`src/rtl/serial_ripple_subtractor_pkg.sv`:
```
// Shared types and constants for the bit-serial subtractor.
package serial_ripple_subtractor_pkg;

    localparam int STATE_W       = 2;
    localparam int DEFAULT_WIDTH = 4;

    typedef enum logic [STATE_W-1:0] {
        IDLE = 2'd0,
        RUN  = 2'd1,
        DONE = 2'd2
    } state_t;

endpackage

```
`src/rtl/serial_ripple_subtractor_full_subtractor.sv`:
```
// Single full-subtractor cell, reused once per bit-cycle by the serial subtractor.
module full_subtractor
    import serial_ripple_subtractor_pkg::*;
(
    input  logic A,
    input  logic B,
    input  logic bin,
    output logic Diff,
    output logic Bout
);

    assign Diff = A ^ B ^ bin;
    assign Bout = (~A & B) | (~(A ^ B) & bin);

endmodule

```
`src/rtl/serial_ripple_subtractor.sv`:
```
// Bit-serial subtractor: diff = a - b - bin over WIDTH cycles, LSB first,
// framed by a start/busy/done handshake.
module serial_ripple_subtractor
    import serial_ripple_subtractor_pkg::*;
#(
    parameter int WIDTH = DEFAULT_WIDTH
) (
    input  logic             clk,
    input  logic             rst,
    input  logic             start,
    input  logic [WIDTH-1:0] a,
    input  logic [WIDTH-1:0] b,
    input  logic             bin,
    output logic             busy,
    output logic             done,
    output logic [WIDTH-1:0] diff,
    output logic             bout
);

    localparam int CNT_W = $clog2(WIDTH) + 1;

    state_t             r_state;
    logic [WIDTH-1:0]   r_aSr;
    logic [WIDTH-1:0]   r_bSr;
    logic [WIDTH-1:0]   r_resSr;
    logic               r_brw;
    logic [CNT_W-1:0]   r_cnt;
    logic [WIDTH-1:0]   r_diff;
    logic               r_bout;

    logic               w_d;
    logic               w_brwNext;
    logic [WIDTH-1:0]   w_resNext;
    logic               w_lastBit;

    full_subtractor u_cell (
        .A    (r_aSr[0]),
        .B    (r_bSr[0]),
        .bin  (r_brw),
        .Diff (w_d),
        .Bout (w_brwNext)
    );

    // A one-bit result register has no upper bits to shift down.
    generate
        if (WIDTH == 1) begin : g_resNarrow
            assign w_resNext = w_d;
        end else begin : g_resWide
            assign w_resNext = {w_d, r_resSr[WIDTH-1:1]};
        end
    endgenerate

    assign w_lastBit = (r_cnt == CNT_W'(WIDTH - 1));

    always_ff @(posedge clk or posedge rst) begin
        if (rst) begin
            r_state <= IDLE;
            r_aSr   <= '0;
            r_bSr   <= '0;
            r_resSr <= '0;
            r_brw   <= 1'b0;
            r_cnt   <= '0;
            r_diff  <= '0;
            r_bout  <= 1'b0;
        end else begin
            case (r_state)
                IDLE, DONE: begin
                    if (start) begin
                        r_aSr   <= a;
                        r_bSr   <= b;
                        r_brw   <= bin;
                        r_cnt   <= '0;
                        r_state <= RUN;
                    end else begin
                        r_state <= IDLE;
                    end
                end
                RUN: begin
                    r_resSr <= w_resNext;
                    r_aSr   <= r_aSr >> 1;
                    r_bSr   <= r_bSr >> 1;
                    r_brw   <= w_brwNext;
                    r_cnt   <= r_cnt + CNT_W'(1);
                    if (w_lastBit) begin
                        r_diff  <= w_resNext;
                        r_bout  <= w_brwNext;
                        r_state <= DONE;
                    end
                end
                default: r_state <= IDLE;
            endcase
        end
    end

    assign busy = (r_state == RUN);
    assign done = (r_state == DONE);
    assign diff = r_diff;
    assign bout = r_bout;

endmodule

```
`config.mk`:
```
export PLATFORM = asap7
export DESIGN_NAME = serial_ripple_subtractor
export DESIGN_NICKNAME = d
export VERILOG_FILES = /design/src/rtl/serial_ripple_subtractor_pkg.sv /design/src/rtl/serial_ripple_subtractor_full_subtractor.sv /design/src/rtl/serial_ripple_subtractor.sv
export SDC_FILE = /design/constraint.sdc
export NUM_CORES = 1
export LEC_CHECK = 0
export BUFFER_PORTS_ARGS = -buffer_cell BUFx2_ASAP7_75t_R
export CAP_MARGIN = 20
export CELL_PAD_IN_SITES_DETAIL_PLACEMENT = 0
export CELL_PAD_IN_SITES_GLOBAL_PLACEMENT = 1
export CORE_MARGIN = 3
export CORE_UTILIZATION = 45
export CORNER = BC
export CTS_BUF_LIST = BUFx16f_ASAP7_75t_R
export CTS_CLUSTER_DIAMETER = 20
export DETAILED_ROUTE_END_ITERATION = 7
export GPL_ROUTABILITY_DRIVEN = 0
export HOLD_SLACK_MARGIN = 8.0
export PLACE_DENSITY = 0.81
export SKIP_CTS_REPAIR_TIMING = 1
export SYNTH_ARGS = -nofsm -noshare
export SYNTH_HDL_FRONTEND = slang
export SYNTH_SLANG_ARGS = --single-unit
```
`constraint.sdc`:
```
# times in ps, capacitances in fF
create_clock -name clk -period 150 [get_ports clk]
set_clock_uncertainty 5 [all_clocks]
set_input_delay 30 -clock clk [delete_from_list [all_inputs] [get_ports clk]]
set_output_delay 30 -clock clk [all_outputs]
set_load 3 [all_outputs]
```
# Word level (Yosys, flattened, before mapping)
# Index checks and enable logic that the tools add are counted.
[totals]
output_inout_bits = 7
word_cells = 37
register_bits = 23
ramBits = 0
mem_bits_ro = 0
n_memories = 0
inputBits = 12
latch_bits = 0
[classes]
n_reduce_logical = 5
mux = 11
bitwise = 7
div = 0
n_shift = 0
mul = 0
addsub = 1
eq_ne = 5
magnitude_cmp = 0
[ops]
columns = ["cell", "count"]
rows = [
  ["case mux 4 bit (2 select lines)", 2],
  ["two-way mux 4 bit", 2],
  ["case mux 3 bit (2 select lines)", 1],
  ["case mux 2 bit (2 select lines)", 1],
  ["AND reduction 2 bit", 2],
  ["adder 3 x 1 -> 3 bit (second input constant)", 1],
  ["== test 3 x 2 -> 1 bit (second input constant)", 1],
  ["two-way mux 3 bit", 1],
  ["AND 1 bit", 2],
  ["== test 2 x 1 -> 1 bit (second input constant)", 1],
  ["== test 2 bit (second input constant)", 1],
  ["logical NOT 2 bit", 1],
  ["two-way mux 1 bit", 2],
  ["two-way mux 2 bit", 1],
  ["inequality test 2 x 1 -> 1 bit (second input constant)", 1],
  ["inequality test 2 bit (second input constant)", 1],
  ["inverter 1 bit", 2],
  ["case mux 1 bit (2 select lines)", 1],
  ["nonzero test 2 bit", 1],
  ["OR reduction 2 bit", 1],
  ["XOR 1 bit", 2],
  ["bitwise OR 1 bit", 1],
]

# Longest topological paths before layout
# Gate-level depths: netlist of the first run.
[logic_depth]
word_depth = 5
ltp_mapped = 5
depth_no_buf = 5

# Cells and area by module
# Synthesis of the first run repeated with hierarchy kept, for this count alone.
[unflattened]
cells_unflattened = 104
area_unflattened_um2 = 15.951
[modules_own_cells]
columns = ["module", "seq_area_each_um2", "area_per_inst_um2", "n_inst", "cells_per_inst"]
rows = [
  ["serial_ripple_subtractor", 8.340, 15.601, 1, 101],
  ["full_subtractor", 0.000, 0.350, 1, 3],
]

# Least setup slack after synthesis of the first run
# No wires, ideal clock.
[synth_path]
path_type = "register to register"
from = "register r_cnt[1]"
to = "register r_bout (netlist: bout)"
arrival_ps = 123.8
stages_incl_launch_ff = 5
synth_period_minus_slack_ps = 143.9
path_slack_ps = 6.1
t_required_ps = 130.0
path_cell_list = "DFFASRHQNx1 -> OR2x2 -> OR4x1 -> BUFx3 -> AOI21x1"
[synth_between]
elab_chain_cells = 2
[synth_lines]
columns = ["element", "line_no", "rtl"]
rows = [
  ["start, declared", "serial_ripple_subtractor.sv:27", "logic [CNT_W-1:0] r_cnt;"],
  ["start signal, assigned", "serial_ripple_subtractor.sv:83", "r_cnt <= r_cnt + CNT_W'(1);"],
  ["== test 3 x 2 -> 1 bit", "serial_ripple_subtractor.sv:53", "assign w_lastBit = (r_cnt == CNT_W'(WIDTH - 1));"],
  ["AND reduction 2 bit (no source line)", "n/a", ""],
  ["end signal, assigned", "serial_ripple_subtractor.sv:86", "r_bout <= w_brwNext;"],
  ["end, declared", "serial_ripple_subtractor.sv:29", "logic r_bout;"],
]
# No other way between the ends.
# A chain may end at the register's enable or synchronous reset.

# Worst setup path after layout of the first run
[layout_path]
from = "register r_state[0]"
to = "output busy"
[layout_between]
elab_chain_cells = 1
[layout_lines]
columns = ["element", "line_no", "rtl"]
rows = [
  ["start, declared", "serial_ripple_subtractor.sv:22", "state_t r_state;"],
  ["start signal, assigned", "serial_ripple_subtractor.sv:57", "r_state <= IDLE;"],
  ["start signal, assigned", "serial_ripple_subtractor.sv:73", "r_state <= RUN;"],
  ["start signal, assigned", "serial_ripple_subtractor.sv:75", "r_state <= IDLE;"],
  ["== test 2 x 1 -> 1 bit", "serial_ripple_subtractor.sv:95", "assign busy = (r_state == RUN);"],
  ["end, declared", "serial_ripple_subtractor.sv:14", "output logic busy,"],
]
# No other way between the ends.

==> results of run 1 <==
through the flow:
step | power [W] | utilization [%] | area [um^2]
2_1_floorplan | 0.000912 | - | 16.9
3_3_place_gp | 0.00103 | 58.9 | 19.8
3_5_place_dp | 0.00104 | 58.9 | 19.8
4_1_cts | 0.00130 | 61.7 | 20.8
5_1_grt | 0.00142 | 64.4 | 21.7
6_report | 0.00137 | 64.4 | 21.7
registers in the layout, summed over array words and instances (netlist names):
name,flops
bout,1
r_resSr,3
r_aSr,4
r_brw,1
r_bSr,4
r_cnt,3
r_state,2
diff,4
power by group through the flow:
stage | clock, W | combinational (W) | sequential, W
2_1_floorplan | 0 | 0.000482 | 0.000431
3_3_place_gp | 0 | 0.000598 | 0.000430
3_5_place_dp | 0 | 0.000606 | 0.000432
4_1_cts | 0.000263 | 0.000607 | 0.000429
5_1_grt | 0.000270 | 0.000720 | 0.000430
6_report | 0.000261 | 0.000689 | 0.000425
cells in the final DEF (no fill, tap or decap):
cell	instances
BUFx3	17
BUFx6f	4
OR3x1	1
AND2x4	2
FAx1	1
INVx4	1
OR2x2	1
NOR2x1	2
OA211x2	1
OR4x2	1
AO31x2	1
INVx2	1
BUFx2	16
INVx1	22
AND5x1	5
OA31x2	1
AND3x1	8
AND2x2	1
OA21x2	3
AOI21x1	8
AO32x1	3
BUFx16f	3
DFFASRHQNx1	22
TIEHIx1	22
AO21x1	4
AO221x1	7
final timing paths:
check	end	slack, ps	depth (start not counted)
max	busy	-18	4
min reg2reg	bout	34	1
max in group asynchronous	r_aSr[2]	110	3
min in group asynchronous	diff[2]	18	3
max reg2reg	r_cnt[1]	-16	5
min	r_bSr[3]	14	2
metal layers:
layer / vias up / wire (um)
M1: 441 / -
M2: 619 / 109
M3: 73 / 149
M4: 24 / 26
M5: 0 / 30
M6: 0 / 0
M7: - / 0
logic make-up after synthesis:
group / count (synthesis) / share of synthesized area [%]
AOI/OAI and AO/OA: 28 / 22.0
DFF: 22 / 52.1
and+or+nand+nor: 21 / 12.8
buffers and inverters: 31 / 11.5
other: 1 / 0.273
adders and majority gates: 1 / 1.28
final cells by class:
class	count	area (um^2)
Fill cell	192	12.0
Sequential cell	22	8.34
Multi-Input combinational cell	50	5.86
Timing Repair Buffer	37	3.24
Tap cell	42	1.22
Inverter	24	1.11
Clock buffer	3	0.962
Tie cell	22	0.962
==> qor.tcl, run 1 <==
set qor(crit_path_top_delay_cell) {DFFASRHQNx1}
set qor(first_drt_pass_iteration_count) 2
set qor(worst_setup_path_start_kind) {flop}
set qor(power-per-cell-area_nw_per_um2) 63400
set qor(finalWirelength_um) 315
set qor(timing.setup.tns_ps) -247
set qor(max_slew.worst_pin.slew_ps) 53.4
set qor(setup_crit_start) {r_state[0]}
set qor(power.switching_fraction_pct) 34.5
set qor(globalRouteOverflowTotal) 0
set qor(clk_transition_reported_paths_ps) 8
set qor(ys_seq_area_share_pct) 52.1
set qor(gr-usage-m4_pct) 0.943
set qor(internal-power_w) 0.000901
set qor(synth.ff_latch_count) 22
set qor(library_cell_occupying_the_most_area_in_the_post_synthesis_netlist) {DFFASRHQNx1}
set qor(port_buffers) 18
set qor(yosys.cell_count.top_type) {INVx1}
set qor(synth_common_cells) {INVx1 (23), DFFASRHQNx1 (22), AND3x1 (8), AOI21x1 (8), AO221x1 (7)}
set qor(grt_first_pass_wirelength_um) 499
set qor(seq_power_share_pct) 30.9
set qor(gr-usage-all-layers_pct) 2.79
set qor(clock_tree_from_tritoncts) {built}
set qor(vdd.ir_drop.worst_mv) 15.1
set qor(timing.critical_path.required_ps) 115
set qor(die_height_um) 12.0
set qor(share_clk_of_total_power_pct) 19.0
set qor(relSlewSlack_pct) 83.3
set qor(async_flop_share_pct) 100
set qor(timing.hold.worst.class) {input pin to flop}
set qor(grt_busiest_layer) {M3}
set qor(route.antenna.remaining_nets) 0
set qor(synth.cell_area_um2) 16.0
set qor(hold_start) {b[3]}
set qor(placed_cells_incl_taps) 190
set qor(crit_path_max_fanout) 7
set qor(cp_cell_sequence) {BUFx6f, INVx4, AND2x4, BUFx6f}
set qor(drv_cap) 0
set qor(final_min_period_over_clock_period_pct) 112
set qor(synth-warning-count) 1
set qor(path_buf_inv) 3
set qor(antenna_cells_inserted) 0
set qor(synth_cell_types) 24
set qor(timing.final.hold_violations) 0
set qor(route.vias.total) 1157
set qor(worstSetupEndpointType) {output port}
set qor(final.hold.worst_slack_ps) 13.5
set qor(synth_area_leaders) {DFFASRHQNx1 (52%), AO221x1 (6.4%), INVx1 (6.3%), AOI21x1 (5.8%), AND3x1 (4.4%)}
set qor(path_delay_family) {flip-flops}
set qor(post-place-ws_ps) -4.02
set qor(layout_min_cycle_time_ps) 168
set qor(h_tree_depth_reported_by_cts) 1
set qor(violations) {negative setup slack}
set qor(netlist.area_leader.share_pct) 52.1
set qor(leakagePower_nw) 10.3
set qor(clockBufferDepth) 2
set qor(syn_area_per_cell_um2) 0.154
set qor(drive_gt1_share_pct) 33.5
set qor(reg2reg_from) {r_state[0]}
set qor(grt_use_m2_pct) 5.34
set qor(insertion_delay_ps) 29
set qor(die_x_um) 12.0
set qor(die-area_um2) 143
set qor(slew_violations) 0
set qor(numCtsBuffers) 3
set qor(std_cell_rows) 21
set qor(route.detailed.drc) 0
set qor(postSynth.topFlopCell) {DFFASRHQNx1}
set qor(placeable_core_region_um2) 33.7
set qor(detail_route.vias_per_cell) 5.79
set qor(achievable-frequency_mhz) 5960
set qor(finalNetCount) 173
set qor(power.net_switching_w) 0.000474
set qor(ios) 19
set qor(first_global_vias) 1044
set qor(routed_wire_length_per_instance_um) 1.58
set qor(grt_max_degree) 23
set qor(critPathArrivalTime_ps) 133
set qor(area.growth.synth_to_final_pct) 35.5
set qor(finalSetupViolations) 19
set qor(power.combinational.fraction_pct) 50.1
set qor(stdcell_count) 200
set qor(hpwl_um) 250
set qor(initial_utilization_pct) 47.5
set qor(critical_path.max_stage_delay_ps) 44
set qor(grtUsagem3_pct) 5.51
set qor(root_buffer) {BUFx16f}
set qor(rsz0062_at_grt) {yes}
set qor(synthCells) 104
set qor(path_class) {flop to output port}
set qor(outcome) {finished with violations}
set qor(cts.sink_count) 22
set qor(drtIter0Drc) 49
set qor(crit_path_frequent_cell) {BUFx6f}
set qor(setup_slack_ps) -17.8
Note: power is estimated with default switching activity, not from simulation.
==> run 2, diff against run 1 <==
Settings changed: PLACE_DENSITY 0.81 to 0.9.
==> run 2 against run 1 <==
The run still ends with negative setup slack unresolved. Combinational power rose by 8.1%. Sequential share of layout area decreased by 1.2 points. Register-to-register slack barely moved. Critical path depth did not move. Largest power group unchanged. Clock-buffer cell count stayed put. Final cell count increased by 4.5%.
==> qor.tcl, run 2 (synthesis gave the netlist of run 1 again) <==
set qor(crit_path_frequent_cell) {BUFx6f}
set qor(initial_utilization_pct) 47.5 ;# unchanged
set qor(routed_wire_length_per_instance_um) 1.66 ;# +5.4%
set qor(finalSetupViolations) 7 ;# -12
set qor(clk_transition_reported_paths_ps) 10 ;# +2 ps
set qor(area.growth.synth_to_final_pct) 40.0
set qor(port_buffers) 18 ;# unchanged
set qor(cts.sink_count) 22 ;# unchanged
set qor(clock_tree_from_tritoncts) {built}
set qor(route.antenna.remaining_nets) 0 ;# unchanged
set qor(slew_violations) 0 ;# unchanged
set qor(critical_path.max_stage_delay_ps) 46 ;# about the same
set qor(cp_cell_sequence) {BUFx6f, INVx5, AND2x4, BUFx6f}
set qor(grt_max_degree) 23 ;# unchanged
set qor(timing.final.hold_violations) 0 ;# unchanged
set qor(layout_min_cycle_time_ps) 167 ;# -0.513 ps
set qor(root_buffer) {BUFx16f}
set qor(power-per-cell-area_nw_per_um2) 64500 ;# +1.7%
set qor(final_min_period_over_clock_period_pct) 112 ;# -0.34 points
set qor(setup_slack_ps) -17.3 ;# +0.513 ps
set qor(finalWirelength_um) 347 ;# +10%
set qor(grt_first_pass_wirelength_um) 525 ;# +5.2%
set qor(worst_setup_path_start_kind) {flop}
set qor(vdd.ir_drop.worst_mv) 16.3 ;# +7.8%
set qor(layout.cells.most_common) {BUFx3}
set qor(mostFrequentLayoutCells) {BUFx3 (25), DFFASRHQNx1 (22), TIEHIx1 (22)}
set qor(ios) 19 ;# unchanged
set qor(crit_path_top_delay_cell) {DFFASRHQNx1}
set qor(die_height_um) 12.0 ;# unchanged
set qor(crit_path_max_fanout) 6 ;# -1
set qor(h_tree_depth_reported_by_cts) 1 ;# unchanged
set qor(std_cell_rows) 21 ;# unchanged
set qor(route.vias.total) 1189 ;# +2.8%
set qor(timing.critical_path.required_ps) 115 ;# about the same
set qor(outcome) {finished with violations}
set qor(globalRouteOverflowTotal) 0 ;# unchanged
set qor(drive_gt1_share_pct) 37.7 ;# +4.2 points
set qor(timing.hold.worst.class) {input pin to flop}
set qor(post-place-ws_ps) -1.06 ;# +2.96 ps
set qor(final.hold.worst_slack_ps) 12.1 ;# -1.41 ps
set qor(numCtsBuffers) 3 ;# unchanged
set qor(achievable-frequency_mhz) 5980 ;# +0.31%
set qor(detail_route.vias_per_cell) 5.69 ;# -1.7%
set qor(route.detailed.drc) 0 ;# unchanged
set qor(die_x_um) 12.0 ;# unchanged
set qor(finalNetCount) 181 ;# +4.6%
set qor(max_slew.worst_pin.slew_ps) 49.2 ;# -4.17 ps
set qor(gr-usage-all-layers_pct) 2.87 ;# +0.089 points
set qor(insertion_delay_ps) 29 ;# about the same
set qor(relSlewSlack_pct) 84.6 ;# +1.3 points
set qor(first_global_vias) 1105 ;# +5.8%
set qor(antenna_cells_inserted) 0 ;# unchanged
set qor(critPathArrivalTime_ps) 132 ;# about the same
set qor(violations) {negative setup slack}
set qor(drtIter0Drc) 28 ;# -43%
set qor(clockBufferDepth) 2 ;# unchanged
set qor(path_class) {flop to output port}
set qor(rsz0062_at_grt) {yes}
set qor(hpwl_um) 265 ;# +6.2%
set qor(worstSetupEndpointType) {output port}
set qor(first_drt_pass_iteration_count) 2 ;# unchanged
set qor(placeable_core_region_um2) 33.7 ;# unchanged
set qor(drv_cap) 0 ;# unchanged
set qor(die-area_um2) 143 ;# unchanged
set qor(leakagePower_nw) 11.0 ;# +6.4%
==> run 2: area by class of cell <==
class | instances | area, um^2
Clock buffer | 3 | 0.962
Clock inverter | 1 | 0.0729
Fill cell | 152 | 11.3
Inverter | 24 | 1.17
Multi-Input combinational cell | 51 | 5.89
Sequential cell | 22 | 8.34
Tap cell | 42 | 1.22
Tie cell | 22 | 0.962
Timing Repair Buffer | 44 | 3.79
==> run 2: metrics by stage <==
step | cell area, um^2 | total power (W) | util (%) | cells | setup TNS (ps)
after floorplan | 16.9 | 0.000912 | - | 125 | 0
after global placement | 20.3 | 0.00106 | 60.2 | 195 | 0
after detailed placement | 20.3 | 0.00107 | 60.2 | 195 | -1.06
after CTS | 21.3 | 0.00135 | 63.2 | 199 | -50.1
after global routing | 22.4 | 0.00149 | 66.5 | 209 | -103
final | 22.4 | 0.00144 | 66.5 | 209 | -74.7
==> run 2: critical path, delay by kind of cell (launching register included) <==
family,cells,cell delay [ps]
flip-flops,1,46
buffers and inverters,3,39
AND/OR/NAND/NOR,1,16
==> run 2: routing by layer <==
| layer | GRT usage [%] | wire (um) | vias up | part of all wire (%) |
|---|---|---|---|---|
| M2 | 5.77 | 121 | 649 | 35 |
| M5 | 1.45 | 28 | 0 | 8.1 |
| M1 | - | - | 460 | - |
| M7 | 0 | 0 | - | 0 |
| M4 | 1.26 | 26 | 15 | 7.5 |
| M3 | 5.60 | 170 | 65 | 49 |
| M6 | 0 | 0 | 0 | 0 |
==> run 2: final timing paths <==
path                            end  depth (start not counted)  slack [ps]  startpoint
max                            busy                          4         -17  r_state[0]
min                        r_aSr[3]                          2          12        a[3]
max reg2reg                   r_brw                          7         -17  r_state[0]
min reg2reg                 diff[3]                          1          35     diff[3]
max in group asynchronous   diff[3]                          3         111         rst
min in group asynchronous   diff[1]                          3          17         rst
==> run 2: report_power, final <==
part	switching [W]	internal, W	total [W]
Clock	0.0000867	0.000186	0.000273
Sequential	0.0000640	0.000363	0.000427
Combinational	0.000354	0.000391	0.000745
==> run 3, diff against run 2 <==
Settings changed: CORE_ASPECT_RATIO from default to 0.9.
==> run 3 against run 2 <==
The flow still finishes with violations (negative setup slack). Clock-buffer cell count unchanged. Largest power group unchanged. Clock power is essentially flat. Sequential share of layout area grew 0.89 points. Critical path depth unchanged.
==> qor.tcl, run 3 (synthesis gave the netlist of run 1 again) <==
set qor(outcome) {finished with violations}
set qor(violations) {negative setup slack}
set qor(h_tree_depth_reported_by_cts) 1 ;# unchanged
set qor(timing.setup.tns_ps) -58.3 ;# +16.4 ps
set qor(routed_wire_length_per_instance_um) 1.59 ;# -4.2%
set qor(setup_slack_ps) -23.8 ;# -6.43 ps
set qor(relSlewSlack_pct) 77.5 ;# -7.1 points
set qor(vdd.ir_drop.worst_mv) 15.4 ;# -5.9%
set qor(placed_cells_incl_taps) 188 ;# -3.6%
set qor(area.growth.synth_to_final_pct) 36.7
set qor(clk_transition_reported_paths_ps) 9 ;# about the same
set qor(placeable_core_region_um2) 33.5 ;# -0.43%
set qor(slew_violations) 0 ;# unchanged
set qor(mostFrequentLayoutCells) {DFFASRHQNx1 (22), TIEHIx1 (22), INVx1 (21)}
set qor(rsz0062_at_grt) {yes}
set qor(finalWirelength_um) 318 ;# -8.4%
set qor(die_x_um) 12.3 ;# +2.7%
set qor(route.vias.total) 1143 ;# -3.9%
set qor(timing.final.hold_violations) 0 ;# unchanged
set qor(drive_gt1_share_pct) 35.0 ;# -2.7 points
set qor(sequential_cell_area_um2) 8.34 ;# unchanged
set qor(die-area_um2) 143 ;# about the same
set qor(clock_tree_from_tritoncts) {built}
set qor(std_cell_rows) 20 ;# -4.8%
set qor(finalSetupViolations) 12 ;# +5
set qor(ios) 19 ;# unchanged
set qor(filler_cell_count) 187 ;# +23%
set qor(drv_cap) 0 ;# unchanged
set qor(initial_utilization_pct) 47.7 ;# +0.21 points
set qor(globalRouteOverflowTotal) 0 ;# unchanged
set qor(root_buffer) {BUFx16f}
set qor(grt_first_pass_wirelength_um) 474 ;# -9.7%
set qor(timing.hold.worst.class) {input pin to async pin}
set qor(worst_setup_path_start_kind) {flop}
set qor(multi_input_area_um2) 5.86 ;# -0.50%
set qor(clockBufferDepth) 2 ;# unchanged
set qor(gr-usage-all-layers_pct) 2.62 ;# -0.26 points
set qor(layout_min_cycle_time_ps) 174 ;# +6.43 ps
set qor(stdcell_count) 200 ;# -4.3%
set qor(drtIter0Drc) 26 ;# -7.1%
set qor(route.detailed.drc) 0 ;# unchanged
set qor(leakagePower_nw) 10.5 ;# -4.0%
set qor(crit_path_max_fanout) 6 ;# unchanged
set qor(hpwl_um) 256 ;# -3.6%
set qor(insertion_delay_ps) 29 ;# about the same
set qor(grt_max_degree) 16 ;# -30%
set qor(detail_route.vias_per_cell) 5.72 ;# +0.46%
set qor(antenna_cells_inserted) 0 ;# unchanged
set qor(achievable-frequency_mhz) 5760 ;# -3.7%
set qor(path_class) {flop to output port}
set qor(rr_worst_depth) 4 ;# -3
set qor(first_global_vias) 1034 ;# -6.4%
set qor(port_buffers) 18 ;# unchanged
set qor(die_height_um) 11.7 ;# -2.6%
set qor(power-per-cell-area_nw_per_um2) 63700 ;# -1.2%
set qor(first_drt_pass_iteration_count) 3 ;# +1
set qor(route.antenna.remaining_nets) 0 ;# unchanged
set qor(worstSetupEndpointType) {output port}
set qor(r2r_slack_ps) -4 ;# +12 ps
set qor(finalNetCount) 174 ;# -3.9%
set qor(critPathArrivalTime_ps) 139 ;# +6 ps
set qor(cts.sink_count) 22 ;# unchanged
set qor(final.hold.worst_slack_ps) 11.1 ;# -1.06 ps
set qor(max_slew.worst_pin.slew_ps) 72.0 ;# +22.8 ps
set qor(timing.critical_path.required_ps) 115 ;# about the same
set qor(final_min_period_over_clock_period_pct) 116 ;# +4.3 points
set qor(numCtsBuffers) 3 ;# unchanged
[run 3: per-stage QoR]
stage | util (%) | total power, W | setup slack [ps] | instance area, um^2
3_5_place_dp | 59.1 | 0.00104 | -3.29 | 19.8
3_3_place_gp | 59.1 | 0.00103 | -2.64 | 19.8
4_1_cts | 62.2 | 0.00131 | -30.8 | 20.9
5_1_grt | 65.3 | 0.00144 | -27.6 | 21.9
2_1_floorplan | - | 0.000912 | 6.14 | 16.9
6_report | 65.3 | 0.00139 | -23.8 | 21.9
[run 3: layout make-up]
cell class / count / share of cell area (%)
clock buffer: 3 / 4.40
clock inverter: 1 / 0.333
inverter: 24 / 5.20
multi-input combinational: 50 / 26.8
sequential: 22 / 38.1
tap: 40 / 5.33
tie: 22 / 4.40
timing repair buffer: 38 / 15.5
[run 3: path summary, 6_finish.rpt]
path,end,from
setup reg to reg,r_cnt[1],r_state[1]
min in group clk,r_bSr[3],b[3]
max in group asynchronous,diff[2],rst
hold / removal,r_aSr[1],rst
hold reg to reg,bout,bout
setup / recovery,busy,r_state[0]
[run 3: report_power, final]
group / internal, W / total [W] / switching, W
registers: 0.000363 / 0.000430 / 0.0000668
logic: 0.000360 / 0.000692 / 0.000332
clock network: 0.000186 / 0.000272 / 0.0000860
total: 0.000909 / 0.00139 / 0.000485
[run 3: worst max-delay path, cell delays in order (launching register included)]
cell and delay (ps):
DFFASRHQNx1 52, BUFx6f 20, INVx5 6, AND2x4 16
BUFx6f 14
[run 3: metal layers]
layer | wire, um | part of all wire [%] | global-route usage [%] | vias to the layer above
M7 | 0 | 0 | 0 | -
M6 | 0 | 0 | 0 | 0
M5 | 30 | 9.4 | 2.06 | 0
M4 | 20 | 6.3 | 0.725 | 16
M3 | 155 | 49 | 5.02 | 56
M2 | 112 | 35 | 5.07 | 627
M1 | - | - | - | 444
